`src/rtl/dice_roll_sequencer_if.sv`:
```
// Board-side bundle of the dice roller: button/die/random inputs and result/status outputs.
// The slave side is the sequencer; the master side drives the inputs.
interface dice_roll_sequencer_if #(
  parameter int RND_W = 8
) ();
  logic             roll_btn;
  logic [2:0]       die_sel;
  logic [RND_W-1:0] rnd_in;
  logic [4:0]       value;
  logic [3:0]       bcd_tens;
  logic [3:0]       bcd_ones;
  logic             busy;
  logic             result_valid;
  logic             done_pulse;

  modport master (
    output roll_btn, die_sel, rnd_in,
    input  value, bcd_tens, bcd_ones, busy, result_valid, done_pulse
  );

  modport slave (
    input  roll_btn, die_sel, rnd_in,
    output value, bcd_tens, bcd_ones, busy, result_valid, done_pulse
  );
endinterface

```
`src/rtl/dice_roll_sequencer.sv`:
```
// Die-roll controller: debounces the button, animates for a fixed number of ticks,
// then draws an unbiased face by rejection sampling and holds it in binary and BCD.
module dice_roll_sequencer #(
  parameter int RND_W      = 8,
  parameter int TICK_DIV   = 2500000,
  parameter int ROLL_STEPS = 12,
  parameter int DEBOUNCE   = 50000,
  parameter int MAX_REJECT = 8
) (
  input  logic                  clk,
  input  logic                  rst_n,
  dice_roll_sequencer_if.slave  bus
);

  localparam int TICK_W = (TICK_DIV > 1) ? $clog2(TICK_DIV) : 1;
  localparam int STEP_W = $clog2(ROLL_STEPS + 1);
  localparam int DB_W   = $clog2(DEBOUNCE + 1);
  localparam int REJ_W  = $clog2(MAX_REJECT + 1);

  typedef enum logic [1:0] {IDLE, ROLL, DRAW, SHOW} state_t;

  function automatic logic [9:0] die_decode(input logic [2:0] sel);
    case (sel)
      3'd0:    return {5'd4,  5'd3};
      3'd1:    return {5'd6,  5'd7};
      3'd2:    return {5'd8,  5'd7};
      3'd3:    return {5'd10, 5'd15};
      3'd4:    return {5'd12, 5'd15};
      default: return {5'd20, 5'd31};
    endcase
  endfunction

  // r < 2N always holds after masking, so one subtraction folds any sample into 1..N.
  function automatic logic [4:0] fold_face(input logic [4:0] r, input logic [4:0] n);
    return (r < n) ? r + 5'd1 : r - n + 5'd1;
  endfunction

  function automatic logic [3:0] tens_of(input logic [4:0] v);
    return (v >= 5'd20) ? 4'd2 : (v >= 5'd10) ? 4'd1 : 4'd0;
  endfunction

  function automatic logic [3:0] ones_of(input logic [4:0] v);
    return (v >= 5'd20) ? 4'(v - 5'd20) : (v >= 5'd10) ? 4'(v - 5'd10) : 4'(v);
  endfunction

  logic            btn_sync_p0, btn_sync_p1, btn_db, press_p2;
  logic [DB_W-1:0] db_cnt;

  state_t           state;
  logic [4:0]       n_q, mask_q, r, face;
  logic [TICK_W-1:0] tick_cnt;
  logic [STEP_W-1:0] step_cnt;
  logic [REJ_W-1:0]  rej_cnt;
  logic             tick_wrap, draw_done, load_face;

  // Stage p0/p1: synchronizer; stage p2: stability filter and press event
  always_ff @(posedge clk or negedge rst_n) begin
    if (!rst_n) begin
      btn_sync_p0 <= 1'b0;
      btn_sync_p1 <= 1'b0;
      btn_db      <= 1'b0;
      db_cnt      <= '0;
      press_p2    <= 1'b0;
    end else begin
      btn_sync_p0 <= bus.roll_btn;
      btn_sync_p1 <= btn_sync_p0;
      press_p2    <= 1'b0;
      if (btn_sync_p1 == btn_db) begin
        db_cnt <= '0;
      end else if (db_cnt == DB_W'(DEBOUNCE - 1)) begin
        btn_db   <= btn_sync_p1;
        db_cnt   <= '0;
        press_p2 <= btn_sync_p1;
      end else begin
        db_cnt <= db_cnt + 1'b1;
      end
    end
  end

  assign r         = bus.rnd_in[4:0] & mask_q;
  assign face      = fold_face(r, n_q);
  assign tick_wrap = (tick_cnt == TICK_W'(TICK_DIV - 1));
  // An accepted sample folds to r+1 as well, so DRAW always loads the folded face.
  assign draw_done = (r < n_q) || (rej_cnt == REJ_W'(MAX_REJECT - 1));
  assign load_face = ((state == ROLL) && tick_wrap) || ((state == DRAW) && draw_done);

  always_ff @(posedge clk or negedge rst_n) begin
    if (!rst_n) begin
      state            <= IDLE;
      n_q              <= '0;
      mask_q           <= '0;
      tick_cnt         <= '0;
      step_cnt         <= '0;
      rej_cnt          <= '0;
      bus.busy         <= 1'b0;
      bus.result_valid <= 1'b0;
      bus.done_pulse   <= 1'b0;
    end else begin
      bus.done_pulse <= 1'b0;
      case (state)
        IDLE, SHOW: begin
          if (press_p2) begin
            {n_q, mask_q}    <= die_decode(bus.die_sel);
            tick_cnt         <= '0;
            step_cnt         <= '0;
            rej_cnt          <= '0;
            bus.busy         <= 1'b1;
            bus.result_valid <= 1'b0;
            state            <= ROLL;
          end
        end
        ROLL: begin
          if (tick_wrap) begin
            tick_cnt <= '0;
            step_cnt <= step_cnt + 1'b1;
            if (step_cnt == STEP_W'(ROLL_STEPS - 1)) begin
              rej_cnt <= '0;
              state   <= DRAW;
            end
          end else begin
            tick_cnt <= tick_cnt + 1'b1;
          end
        end
        DRAW: begin
          if (draw_done) begin
            bus.busy         <= 1'b0;
            bus.result_valid <= 1'b1;
            bus.done_pulse   <= 1'b1;
            state            <= SHOW;
          end else begin
            rej_cnt <= rej_cnt + 1'b1;
          end
        end
        default: state <= IDLE;
      endcase
    end
  end

  always_ff @(posedge clk or negedge rst_n) begin
    if (!rst_n) begin
      bus.value    <= '0;
      bus.bcd_tens <= '0;
      bus.bcd_ones <= '0;
    end else if (load_face) begin
      bus.value    <= face;
      bus.bcd_tens <= tens_of(face);
      bus.bcd_ones <= ones_of(face);
    end
  end

endmodule

```
`src/flat_wrapper.sv`:
```
// flat-port wrapper written by rule: the top's interface ports become plain ports
module dice_roll_sequencer_flat 
#(
  parameter int RND_W      = 8,
  parameter int TICK_DIV   = 2500000,
  parameter int ROLL_STEPS = 12,
  parameter int DEBOUNCE   = 50000,
  parameter int MAX_REJECT = 8
)
  (clk, rst_n, bus_roll_btn, bus_die_sel, bus_rnd_in, bus_value, bus_bcd_tens, bus_bcd_ones, bus_busy, bus_result_valid, bus_done_pulse);
  dice_roll_sequencer_if #(.RND_W(RND_W)) bus_i ();
  input  logic clk;
  input  logic rst_n;
  input wire logic [$bits(bus_i.roll_btn)-1:0] bus_roll_btn;
  input wire logic [$bits(bus_i.die_sel)-1:0] bus_die_sel;
  input wire logic [$bits(bus_i.rnd_in)-1:0] bus_rnd_in;
  output wire logic [$bits(bus_i.value)-1:0] bus_value;
  output wire logic [$bits(bus_i.bcd_tens)-1:0] bus_bcd_tens;
  output wire logic [$bits(bus_i.bcd_ones)-1:0] bus_bcd_ones;
  output wire logic [$bits(bus_i.busy)-1:0] bus_busy;
  output wire logic [$bits(bus_i.result_valid)-1:0] bus_result_valid;
  output wire logic [$bits(bus_i.done_pulse)-1:0] bus_done_pulse;
  assign bus_i.roll_btn = bus_roll_btn;
  assign bus_i.die_sel = bus_die_sel;
  assign bus_i.rnd_in = bus_rnd_in;
  assign bus_value = bus_i.value;
  assign bus_bcd_tens = bus_i.bcd_tens;
  assign bus_bcd_ones = bus_i.bcd_ones;
  assign bus_busy = bus_i.busy;
  assign bus_result_valid = bus_i.result_valid;
  assign bus_done_pulse = bus_i.done_pulse;
  dice_roll_sequencer #(.RND_W(RND_W), .TICK_DIV(TICK_DIV), .ROLL_STEPS(ROLL_STEPS), .DEBOUNCE(DEBOUNCE), .MAX_REJECT(MAX_REJECT)) u_core (.clk(clk), .rst_n(rst_n), .bus(bus_i));
endmodule
```
`config.mk`:
```
export PLATFORM = asap7
export DESIGN_NAME = dice_roll_sequencer_flat
export DESIGN_NICKNAME = d
export VERILOG_FILES = /design/src/rtl/dice_roll_sequencer_if.sv /design/src/rtl/dice_roll_sequencer.sv /design/src/flat_wrapper.sv
export SDC_FILE = /design/constraint.sdc
export NUM_CORES = 1
export LEC_CHECK = 0
export ABC_AREA = 1
export BUFFER_PORTS_ARGS = -buffer_cell BUFx2_ASAP7_75t_R
export CAP_MARGIN = 20
export CELL_PAD_IN_SITES_DETAIL_PLACEMENT = 1
export CELL_PAD_IN_SITES_GLOBAL_PLACEMENT = 1
export CORE_MARGIN = 1
export CORE_UTILIZATION = 49
export CORNER = TC
export DETAILED_ROUTE_END_ITERATION = 10
export PLACE_DENSITY = 0.77
export SLEW_MARGIN = 40
export SYNTH_ARGS = -nofsm -noshare
export SYNTH_HDL_FRONTEND = slang
export SYNTH_SLANG_ARGS = --single-unit
```
`constraint.sdc`:
```
# times in ps, capacitances in fF
create_clock -name clk -period 505 [get_ports clk]
set_input_delay 25.25 -clock clk [delete_from_list [all_inputs] [get_ports clk]]
set_output_delay 25.25 -clock clk [all_outputs]
set_load 0.5 [all_outputs]
```
Yosys cells after proc, flatten, opt, wreduce, memory -nomap -nowiden
Index checks and enable logic that the tools add are counted.

Add/sub/neg operators: 9. Magnitude comparators: 3. Eq/ne operators: 17. Multiplexer cells: 33. Bitwise operators: 2. Reductions and logical operators: 16.

Operator list (number): case mux 10 bit (5 select lines) (1); two-way mux 22 bit (2); case mux 22 bit (2 select lines) (1); two-way mux 16 bit (2); two-way mux 4 bit (8); adder 22 x 1 -> 22 bit (second input constant) (1); equality test 22 bit (second input constant) (1); adder 16 x 1 -> 16 bit (second input constant) (1); equality test 16 bit (second input constant) (1); case mux 4 bit (3 select lines) (1); adder 5 x 1 -> 5 bit (second input constant) (2); two-way mux 1 bit (9); adder 4 x 1 -> 4 bit (second input constant) (2); two-way mux 2 bit (4); case mux 4 bit (2 select lines) (1); AND reduction 4 bit (2); equality test 3 x 2 -> 1 bit (second input constant) (2); != test 2 x 1 -> 1 bit (second input constant) (3); case mux 2 bit (3 select lines) (1); AND reduction 2 bit (3); AND reduction 3 bit (2); AND 5 bit (1); >= comparator 5 x 4 -> 1 bit (second input constant) (1); >= comparator 5 bit (second input constant) (1); other kinds (21) (27).

Register bits after elaboration: 78. Bits of input ports: 14. Output and inout port bits: 16. Logic and storage cells: 97.

Logic depth before layout (Yosys ltp)
Gate-level depths: netlist of the first run.

Word-level depth: 7. Mapped depth: 13. Mapped depth without buffers: 13.

Least setup slack after synthesis of the first run
No wires, ideal clock.

Kind: register to register. Start: register u_core.mask_q[2]. End: register, netlist name u_core.bus.bcd_ones[1]. Library setup time: 20.3 ps. Data arrival time: 352.9 ps. Required time: 484.7 ps. Setup slack: 131.8 ps. Cell stages (with the launch flop): 13. Buffers on the path: 0. Clock period less this slack: 373.2 ps. Cell sequence: DFFASRHQNx1 -> NOR2x1 -> INVx1 -> FAx1 -> AO21x1 -> NAND2x2 -> INVx4 -> AO21x2 -> OAI21x1 -> INVx4 -> NAND2x1 -> OAI21x1 -> NOR2x2.

Cells in the longest elaborated chain, start to end: 7. Elaborated cells between the ends (all ways): 15. Classes of those cells: 5 x add/sub; 3 x order compare; 3 x mux; 1 x bitwise; 3 x reduce/logical.

RTL lines: from (decl) (RTL line dice_roll_sequencer.sv:50) `logic [4:0] n_q, mask_q, r, face;`; from (signal assigned) (RTL line dice_roll_sequencer.sv:103) `{n_q, mask_q} <= die_decode(bus.die_sel);`; AND 5 bit * (RTL line dice_roll_sequencer.sv:80) `assign r = bus.rnd_in[4:0] & mask_q;`; subtractor 5 bit (RTL line dice_roll_sequencer.sv:35) `return (r < n) ? r + 5'd1 : r - n + 5'd1;`; adder 5 x 1 -> 5 bit (RTL line dice_roll_sequencer.sv:35); two-way mux 5 bit (RTL line dice_roll_sequencer.sv:35); >= comparator 5 x 4 -> 1 bit (RTL line dice_roll_sequencer.sv:43) `return (v >= 5'd20) ? 4'(v - 5'd20) : (v >= 5'd10) ? 4'(v - 5'd10) : 4'(v);`; two-way mux 4 bit (2 in series) (RTL line dice_roll_sequencer.sv:43).

Mark *: on every way between the ends. The rest lies on a longest branch, timed or not. A chain may end at the register's enable or synchronous reset.

Worst setup path after layout of the first run
Start: register u_core.mask_q[2]. End: register, netlist name u_core.bus.value[2].

Cells in the longest elaborated chain, start to end: 5. Elaborated cells between the ends (all ways): 9. Classes of those cells: 3 x add/sub; 1 x order compare; 1 x mux; 1 x bitwise; 3 x reduce/logical.

RTL lines (RTL line): AND 5 bit * (dice_roll_sequencer.sv:80); branches (longest 4 deep; another with subtractor 5 bit).

Every way passes the cells marked *.

==> results of run 1 <==
==> through the flow <==
step           power, µW  hold WS [ps]  std cells  worst slack [ps]  instance area, µm²
3_3_place_gp         147          30.8        642               101                70.1
3_5_place_dp         148          31.1        642              94.1                70.1
5_1_grt              283          4.40        666              76.7                72.6
6_report             272          6.40        666              94.3                72.6
2_1_floorplan        139          4.09        543               132                66.7
4_1_cts              274          1.24        665              91.6                72.5
==> worst min-delay path: cells and delay by family <==
| kind | cells | cell delay [ps] |
|---|---|---|
| compound gates | 1 | 19 |
| simple gates | 1 | 10 |
| buf+inv | 2 | 30 |
==> cell usage after synthesis (all sizes together) <==
master	count
OA211	1
OR2	1
XOR2	7
NAND3	7
OAI22	1
DFFASRHQN	72
OR4	4
AO21	35
INV	90
TIEHI	1
BUF	10
AND5	1
TIELO	1
OA21	9
OR3	12
FA	2
AND4	9
AO221	1
AOI21	25
AOI211	2
NAND2	46
AO22	2
NOR3	4
AND2	10
OAI21	26
NOR2	45
AOI22	2
AND3	33
XNOR2	4
AO32	8
==> cells by family (layout without fill, tap and decap cells) <==
logic type,Yosys count,after routing,synth area share
adder cells (fa/ha/maj),2,2,0.00642
AND/OR/NAND/NOR,172,172,0.260
other,2,74,0.00138
XOR/XNOR,11,11,0.0277
flip-flops,72,72,0.429
buffers and inverters,100,141,0.0830
AO/OA/AOI/OAI,112,112,0.192
==> power groups by stage <==
stage | clock network, µW | logic (µW) | registers, µW
5_1_grt | 134 | 37.4 | 111
4_1_cts | 129 | 35.1 | 111
2_1_floorplan | 0 | 26.1 | 113
3_5_place_dp | 0 | 34.1 | 114
6_report | 127 | 35.1 | 111
3_3_place_gp | 0 | 33.6 | 114
==> registers in the layout (all words and copies together), names as in the netlist, 2 cells and up <==
name and flops:
u_core.bus.bcd_ones 4, u_core.bus.bcd_tens 2, u_core.bus.value 4, u_core.db_cnt 16, u_core.mask_q 3, u_core.n_q 4, u_core.rej_cnt 4, u_core.state 2
u_core.step_cnt 4, u_core.tick_cnt 22
==> how the worst max path moves through the flow <==
stage | from | endpoint | cells past startpoint
3_5_place_dp | u_core.mask_q[2]$_DFFE_PN0P_ | u_core.bus.value[2]$_DFFE_PN0P_ | 11
4_1_cts | u_core.mask_q[2]$_DFFE_PN0P_ | u_core.bus.value[2]$_DFFE_PN0P_ | 11
2_1_floorplan | u_core.mask_q[2]$_DFFE_PN0P_ | u_core.bus.bcd_ones[1]$_DFFE_PN0P_ | 12
3_3_place_gp | u_core.mask_q[2]$_DFFE_PN0P_ | u_core.bus.bcd_ones[3]$_DFFE_PN0P_ | 11
6_report | u_core.mask_q[2]$_DFFE_PN0P_ | u_core.bus.value[2]$_DFFE_PN0P_ | 11
5_1_grt | u_core.mask_q[2]$_DFFE_PN0P_ | u_core.bus.value[2]$_DFFE_PN0P_ | 11
==> routing by layer <==
metal,vias up,part of all wire,track usage
M6,0,0,0
M5,0,0.029,0.0312
M7,-,0,0
M2,2400,0.38,0.168
M1,1675,-,-
M3,132,0.55,0.182
M4,29,0.044,0.0169
==> layout make-up <==
type | instances | area [µm²]
clock buffers | 15 | 1.90
multi-input cells | 297 | 30.9
flip-flops and latches | 72 | 27.3
clock inverters | 1 | 0.0729
well taps | 82 | 2.39
tie cells | 74 | 3.24
repair buffers | 35 | 2.60
fillers | 961 | 52.9
inverters | 90 | 4.20
==> timing repair <==
action	in CTS	in global routing
hold buffers	7	1
hold endpoints to repair	35	1
endpoints found under the setup margin	0	0
==> key figures, run 1 <==
Status
  • Result of the run: completed

Place
  • Estimated wirelength of the detail-placed design: 874 µm
  • Port buffer count: 24
  • Gp weighted congestion: 0.541

Power
  • Leakage: 0.0513 µW
  • Clk pwr share: 0.465
  • Switch share: 0.303
  • NetSw: 82.5 µW
  • Peak VDD IR: 1.31 mV
  • Seq pwr share: 0.406
  • Pwr per Cell Area: 3750 mW/mm²
  • Combinational power share: 0.129
  • Internal power: 190 µW

Setup path
  • Worst path cell trace: NOR2x1 -> INVx1 -> FAx1 -> AO21x1 -> NAND2x2 -> INVx4 -> AO21x2 -> OAI21x1 -> BUFx3 -> NOR2x1 -> AO21x1
  • R2R Path Start: u_core.mask_q[2]$_DFFE_PN0P_
  • Critical path peak fanout: 9
  • Max stage delay cell, worst path: DFFASRHQNx1
  • R2R depth: 11
  • Critical path class: reg -> reg
  • CP Data Arrival Time: 457 ps
  • Critical Path End Type: flop
  • Flop-to-flop setup slack: 94 ps
  • Req. time, crit path: 552 ps
  • R2r endpoint: u_core.bus.value[2]$_DFFE_PN0P_
  • Worst Setup Start Kind: flop
  • CP delay by family, top: compound AO/OA/AOI/OAI gates
  • Critical Path Max Stage Delay: 79 ps
  • Critical path buffers and inverters: 3

Yosys
  • Synthesized area per cell: 0.135 µm²
  • Yosys cell types: 41
  • Synth warn: 1
  • Top cell type by total area after synthesis: DFFASRHQNx1
  • Post-Syn Area: 63.6 µm²
  • Cell count after synthesis: 471
  • Top cell type's share of synthesized area: 0.429
  • Area contributors post-synth: DFFASRHQNx1 (43%), NAND2x1 (6.1%), INVx1 (5.7%)
  • Flops & latches, synth: 72
  • Register area share after synthesis: 0.429

Route
  • M4 wire length: 50 µm
  • DRT M2 WL: 434 µm
  • Average via count per standard cell: 6.36
  • Post-DRT Antenna Nets: 0
  • Routed wire length: 1.14 mm
  • Initial DRC Count: 98
  • Routed wl M3: 621 µm
  • Vias: 4236
  • DRC: 0
  • Drt wl/cell: 1.71 µm
  • Pre-antenna DRT Iters: 3

Clock tree
  • Reg clk slew, reported paths: 21 ps
  • Clock buffer count from CTS: 9
  • Clock buffer depth: 2
  • Post-CTS setup buffer count: 0
  • H-tree depth: 3
  • Clock Latency Late Sink: 64 ps
  • Root Buffer: BUFx4
  • CTS Sinks: 72
  • TritonCTS clock tree: done
  • Post-CTS sizing: 0

Timing
  • Setup violators final: 0
  • Slew Viols, Final: 0
  • Min Tclk post-route: 411 ps
  • FMAX: 2430 MHz
  • Setup tns final: 0 ps
  • Worst Tran Pin Value: 154 ps
  • Worst Skew: 4.38 ps
  • Period utilisation layout: 0.813
  • RSZ-0062 raised after global routing: false
  • Final Hold Viols: 0
  • Slew HR: 0.519

Floorplan
  • # IOs: 30
  • Die area: 179 µm²
  • Row count: 41
  • Chip width: 13.4 µm
  • Initial Util: 0.507
  • Core area: 126 µm²
  • Chip height: 13.4 µm

Cells and area
  • Util after Layout: 0.578
  • Area Overhead vs Synth: 14.2%
  • N_diodes: 0
  • Final nets: 595
  • Commonest cells after routing, fill and taps aside: INVx1 (83), DFFASRHQNx1 (72), TIEHIx1 (72), NAND2x1 (44), NOR2x1 (40)
  • Share of cells above drive strength 1: 0.171
  • Commonest non-fill, non-tap cell in the layout: INVx1

GRT
  • Total GRT Usage: 0.0819
  • Grt ovf: 0
  • Largest net degree at the start of global routing: 40
  • First-pass GRT wire length: 1.92 mm
  • Number of global-route vias before repair: 4271

Flow run
  • Maxcap violations: 0

Hold path
  • Hold path cells: 4
  • WHS Endpoint: u_core.n_q[3]$_DFFE_PN0P_
  • Worst hold start: bus_die_sel[1]
  • Hold crit path type: in -> reg
Power figures use the tool's default switching activity.
==> inputs of run 2 (changes only) <==
- clock period: 505 -> 380 ps (I/O delays scaled with it)
==> run 2 against run 1 <==
Worst hold slack got worse by 1.8 ps. Wire length increased by 0.26%. Power increased by 37%. Flip-flop and latch count unchanged. Critical path type unchanged.
==> key figures, run 2 (synthesis results as in run 1) <==
Timing
  • Final WS setup: 11.8 ps
  • Worst Tran Pin Value: 140 ps
  • Slew HR: 0.563
  • Final Hold Viols: 0
  • Worst Skew: 4.13 ps
  • Period utilisation layout: 0.969
  • FMAX: 2720 MHz
  • Setup violators final: 0
  • RSZ-0062 raised after global routing: true
  • Slew Viols, Final: 0
  • Min Tclk post-route: 368 ps

Setup path
  • Critical path buffers and inverters: 3
  • Worst setup path startpoint: u_core.mask_q[1]$_DFFE_PN0P_
  • Critical Path End Type: flop
  • Max stage delay cell, worst path: DFFASRHQNx1
  • Critical path class: reg -> reg
  • Critical Path Max Stage Delay: 66 ps
  • Critical path peak fanout: 6
  • CP Data Arrival Time: 416 ps
  • Req. time, crit path: 427 ps
  • Worst Setup Start Kind: flop
  • Worst path cell trace: INVx1 -> NAND2x1 -> AND2x2 -> FAx1 -> AO21x1 -> NAND2x2 -> INVx4 -> AO21x2 -> OAI21x1 -> BUFx3 -> NAND2x1 -> OAI21x1 -> NOR2x2
  • R2R Path Start: u_core.mask_q[1]$_DFFE_PN0P_
  • CP delay by family, top: compound AO/OA/AOI/OAI gates

Route
  • DRC: 0
  • DRT M2 WL: 421 µm
  • Average via count per standard cell: 6.35
  • M4 wire length: 63 µm
  • Pre-antenna DRT Iters: 4
  • Initial DRC Count: 70
  • Routed wl M3: 627 µm
  • Drt wl/cell: 1.67 µm
  • Routed wire length: 1.14 mm
  • Vias: 4348
  • Post-DRT Antenna Nets: 0

Floorplan
  • # IOs: 30
  • Chip height: 13.4 µm
  • Row count: 41
  • Die area: 179 µm²
  • Initial Util: 0.507
  • Core area: 126 µm²
  • Chip width: 13.4 µm

Power
  • Leakage: 0.0551 µW
  • Pwr per Cell Area: 5020 mW/mm²
  • Peak VDD IR: 1.87 mV

Clock tree
  • Clock Latency Late Sink: 64 ps
  • Reg clk slew, reported paths: 23 ps
  • TritonCTS clock tree: done
  • CTS Sinks: 72
  • Clock buffer depth: 2
  • Root Buffer: BUFx4
  • Clock buffer count from CTS: 9
  • H-tree depth: 3

Place
  • Port buffer count: 24
  • Estimated wirelength of the detail-placed design: 868 µm
  • Dpl ws: 8.24 ps
  • Placed insts: 653
  • Gp weighted congestion: 0.535

Cells and area
  • N_diodes: 0
  • # fillers: 962
  • Commonest cells after routing, fill and taps aside: INVx1 (83), DFFASRHQNx1 (72), TIEHIx1 (72), NAND2x1 (44), NOR2x1 (40)
  • Share of cells above drive strength 1: 0.197
  • Top Registers: u_core.tick_cnt (22), u_core.db_cnt (16)
  • Flip-flop count of the largest register after layout: 22
  • Final nets: 614
  • FF/Latch Area: 27.3 µm²
  • Multi-input gate area: 30.9 µm²
  • Area Overhead vs Synth: 17.2%
  • Commonest non-fill, non-tap cell in the layout: INVx1
  • Most flop-heavy register: u_core.tick_cnt
  • Non-filler instance count after layout: 685

Status
  • Result of the run: completed

GRT
  • Number of global-route vias before repair: 4278
  • Largest net degree at the start of global routing: 73
  • Total GRT Usage: 0.0832
  • Grt ovf: 0
  • First-pass GRT wire length: 1.94 mm

Hold path
  • Worst hold start: bus_die_sel[0]
  • Hold crit path type: in -> reg

Flow run
  • Maxcap violations: 0
[run 2: tightest hold or removal path: cells and delay by family]
family | cells | cell delay [ps]
and+or+nand+nor | 1 | 15
buffers and inverters | 2 | 33
AOI/OAI and AO/OA | 1 | 17
[run 2: metrics by stage]
| stage | utilization | total power, µW | instance area (µm²) | hold slack (ps) | setup TNS [ps] |
|---|---|---|---|---|---|
| after CTS | 0.587 | 376 | 73.7 | 1.25 | 0 |
| after global routing | 0.593 | 388 | 74.5 | 2.12 | -7.56 |
| after detailed placement | 0.566 | 198 | 71.1 | 24.5 | 0 |
| final | 0.593 | 374 | 74.5 | 4.60 | 0 |
| after floorplan | - | 185 | 66.7 | -2.16 | 0 |
| after global placement | 0.566 | 197 | 71.1 | 24.4 | 0 |
[run 2: path summary, 6_finish.rpt]
check | endpoint | slack (ps) | cells past startpoint
worst max-delay path | u_core.bus.bcd_ones[1]$_DFFE_PN0P_ | 12 | 13
worst max register to register | u_core.bus.bcd_ones[1]$_DFFE_PN0P_ | 12 | 13
worst min register to register | u_core.btn_sync_p1$_DFF_PN0_ | 47 | 1
max in group asynchronous | u_core.n_q[3]$_DFFE_PN0P_ | 328 | 4
worst min-delay path | u_core.n_q[1]$_DFFE_PN0P_ | 5 | 4
min in group asynchronous | u_core.db_cnt[15]$_DFF_PN0_ | 5 | 4
[run 2: final cells by class]
class	count	area share
Timing Repair Buffer	54	0.0585
Tie cell	74	0.0435
Tap cell	82	0.0321
Clock buffer	14	0.0256
Sequential cell	72	0.366
Multi-Input combinational cell	297	0.415
Clock inverter	2	0.00235
Inverter	90	0.0564
[run 2: layer usage]
metal,part of all wire,track usage,vias up
M7,0,0,-
M6,0,0,0
M5,0.025,0.0303,2
M4,0.055,0.0165,29
M3,0.55,0.182,153
M2,0.37,0.176,2451
M1,-,-,1713
[run 2: repair_timing]
item	CTS	global route
setup endpoints to repair	0	9
gates resized for setup	0	1
hold endpoints to repair	76	1
setup buffers	0	7
hold buffers	8	1
[run 2: report_power, final]
group | switching (µW) | internal [µW]
Clock | 81.3 | 97.5
Combinational | 30.8 | 17.5
Sequential | 2.64 | 144
Total | 115 | 259
==> inputs of run 3 (changes only) <==
- PLACE_DENSITY: 0.77 -> unset
- PLACE_DENSITY_LB_ADDON: unset -> 0.1
==> run 3 against run 2 <==
The run now ends with hold timing unresolved. Via count is 0.37% higher. Clock power is 16% lower. Global-route usage is 0.20 points lower. Critical path type unchanged. Critical endpoint unchanged.
==> key figures, run 3 (synthesis results as in run 1) <==
Timing
  • FMAX: 2720 MHz
  • Setup violators final: 0
  • Min Tclk post-route: 367 ps
  • Final Hold Viols: 8
  • Setup tns final: 0 ps
  • Slew HR: 0.347
  • Period utilisation layout: 0.966
  • Worst Skew: 4.49 ps
  • Worst Tran Pin Value: 209 ps
  • Slew Viols, Final: 0
  • Final hold slack: -11.3 ps

Setup path
  • Flop-to-flop setup slack: 13 ps
  • Critical Path End Type: flop
  • Max stage delay cell, worst path: DFFASRHQNx1
  • Worst setup path startpoint: u_core.mask_q[1]$_DFFE_PN0P_
  • R2R Path Start: u_core.mask_q[1]$_DFFE_PN0P_
  • Critical Path Max Stage Delay: 63 ps
  • Worst path cell trace: INVx1 -> NAND2x1 -> AND2x2 -> FAx1 -> AO21x1 -> NAND2x2 -> BUFx4f -> OAI21x1 -> NOR2x1 -> OAI21x1 -> NAND2x1 -> OAI21x1 -> NOR2x2
  • Worst Setup Start Kind: flop
  • Top cell by count, worst path: OAI21x1
  • R2R depth: 13
  • Critical path class: reg -> reg
  • Req. time, crit path: 427 ps
  • Critical path peak fanout: 6
  • CP Data Arrival Time: 414 ps

Hold path
  • Hold crit path type: in -> async

Route
  • Initial DRC Count: 94
  • Pre-antenna DRT Iters: 3
  • Routed wire length: 1.13 mm
  • Vias: 4364
  • Post-DRT Antenna Nets: 0
  • DRC: 0
  • Average via count per standard cell: 6.42
  • Drt wl/cell: 1.66 µm

Clock tree
  • TritonCTS clock tree: done
  • Clock Latency Late Sink: 64 ps
  • Clock buffer count from CTS: 9
  • H-tree depth: 3
  • Root Buffer: BUFx4
  • Clock buffer depth: 2
  • CTS Sinks: 72
  • Reg clk slew, reported paths: 22 ps

Floorplan
  • Chip width: 13.4 µm
  • Initial Util: 0.507
  • Chip height: 13.4 µm
  • # IOs: 30
  • Die area: 179 µm²
  • Core area: 126 µm²
  • Row count: 41

Cells and area
  • # fillers: 968
  • Area Overhead vs Synth: 16.0%
  • Commonest non-fill, non-tap cell in the layout: INVx1
  • Non-filler instance count after layout: 680
  • N_diodes: 0
  • Flip-flop count of the largest register after layout: 22
  • Most flop-heavy register: u_core.tick_cnt
  • Final nets: 611
  • Commonest cells after routing, fill and taps aside: INVx1 (83), DFFASRHQNx1 (72), TIEHIx1 (72), NAND2x1 (44), NOR2x1 (40)
  • Top Registers: u_core.tick_cnt (22), u_core.db_cnt (16)
  • Share of cells above drive strength 1: 0.191

Place
  • Gp weighted congestion: 0.539
  • Estimated wirelength of the detail-placed design: 858 µm
  • Port buffer count: 24
  • Placed insts: 654

Power
  • Leakage: 0.0539 µW
  • Peak VDD IR: 1.96 mV
  • Pwr per Cell Area: 4690 mW/mm²

Status
  • Result of the run: complete, but fails checks
  • Failing checks: hold timing

GRT
  • Number of global-route vias before repair: 4310
  • Grt ovf: 0
  • Total GRT Usage: 0.0812
  • Largest net degree at the start of global routing: 73
  • First-pass GRT wire length: 1.92 mm

Flow run
  • Maxcap violations: 0
-- run 3: cell types whose count changed in the layout (fill, tap and decap cells not counted) --
cell | previous run | this run
BUFx10 | 4 | 2
BUFx2 | 33 | 31
BUFx3 | 19 | 17
BUFx4f | 0 | 2
BUFx6f | 2 | 0
INVx3 | 0 | 2
INVx4 | 4 | 2
BUFx4 | 9 | 10
-- run 3: final timing paths --
kind,endpoint
min,u_core.db_cnt[12]$_DFF_PN0_
min reg2reg,u_core.btn_sync_p1$_DFF_PN0_
max reg2reg,u_core.bus.bcd_ones[1]$_DFFE_PN0P_
max,u_core.bus.bcd_ones[1]$_DFFE_PN0P_
min in group clk,u_core.n_q[1]$_DFFE_PN0P_
max in group asynchronous,u_core.tick_cnt[2]$_DFFE_PN0P_
-- run 3: routing by layer --
layer  track usage  share of wire  wire (µm)  vias up
M4          0.0172          0.049         55       26
M3           0.178           0.54        612      152
M7               0              0          0        -
M6               0              0          0        0
M2           0.173           0.39        436     2481
M5          0.0265          0.025         28        0
M1               -              -          -     1705
-- run 3: worst max-delay path: cells and delay by family (launching register included) --
kind	cells	cell delay, ps
simple gates	6	130
buf+inv	2	44
compound gates	4	90
fa+ha+maj	1	21
flops	1	63
-- run 3: cell type report --
cell class	count	area [µm²]	share of cell area
clock inverter	2	0.146	0.00198
inverter	90	4.20	0.0569
clock buffer	12	1.50	0.0204
tap	82	2.39	0.0324
tie	74	3.24	0.0439
multi-input combinational	297	30.9	0.419
timing repair buffer	51	4.08	0.0553
sequential	72	27.3	0.370
-- run 3: what timing repair did --
action | in CTS | in global routing
setup buffers | 0 | 5
hold endpoints to repair | 4 | 1
endpoints found under the setup margin | 0 | 8
resized for setup | 0 | 2
hold buffers | 6 | 1
-- run 3: power by group --
part | internal, µW | leakage (µW) | switching (µW) | total [µW]
registers | 144 | 0.0112 | 2.68 | 147
logic | 17.4 | 0.0406 | 30.7 | 48.2
clock network | 75.3 | 0.00208 | 75.2 | 151
total | 237 | 0.0539 | 109 | 346
-- run 3: stage by stage --
step           total power [µW]  worst slack [ps]  hold WS (ps)  utilization  cell area, µm²
2_1_floorplan               185              6.80         -2.16            -            66.7
3_3_place_gp                197              15.0          24.5        0.566            71.1
3_5_place_dp                197              7.08          24.6        0.567            71.1
4_1_cts                     347              5.58          3.02        0.583            73.2
5_1_grt                     359            -0.235          3.73        0.588            73.8
6_report                    346              12.7         -11.3        0.588            73.8
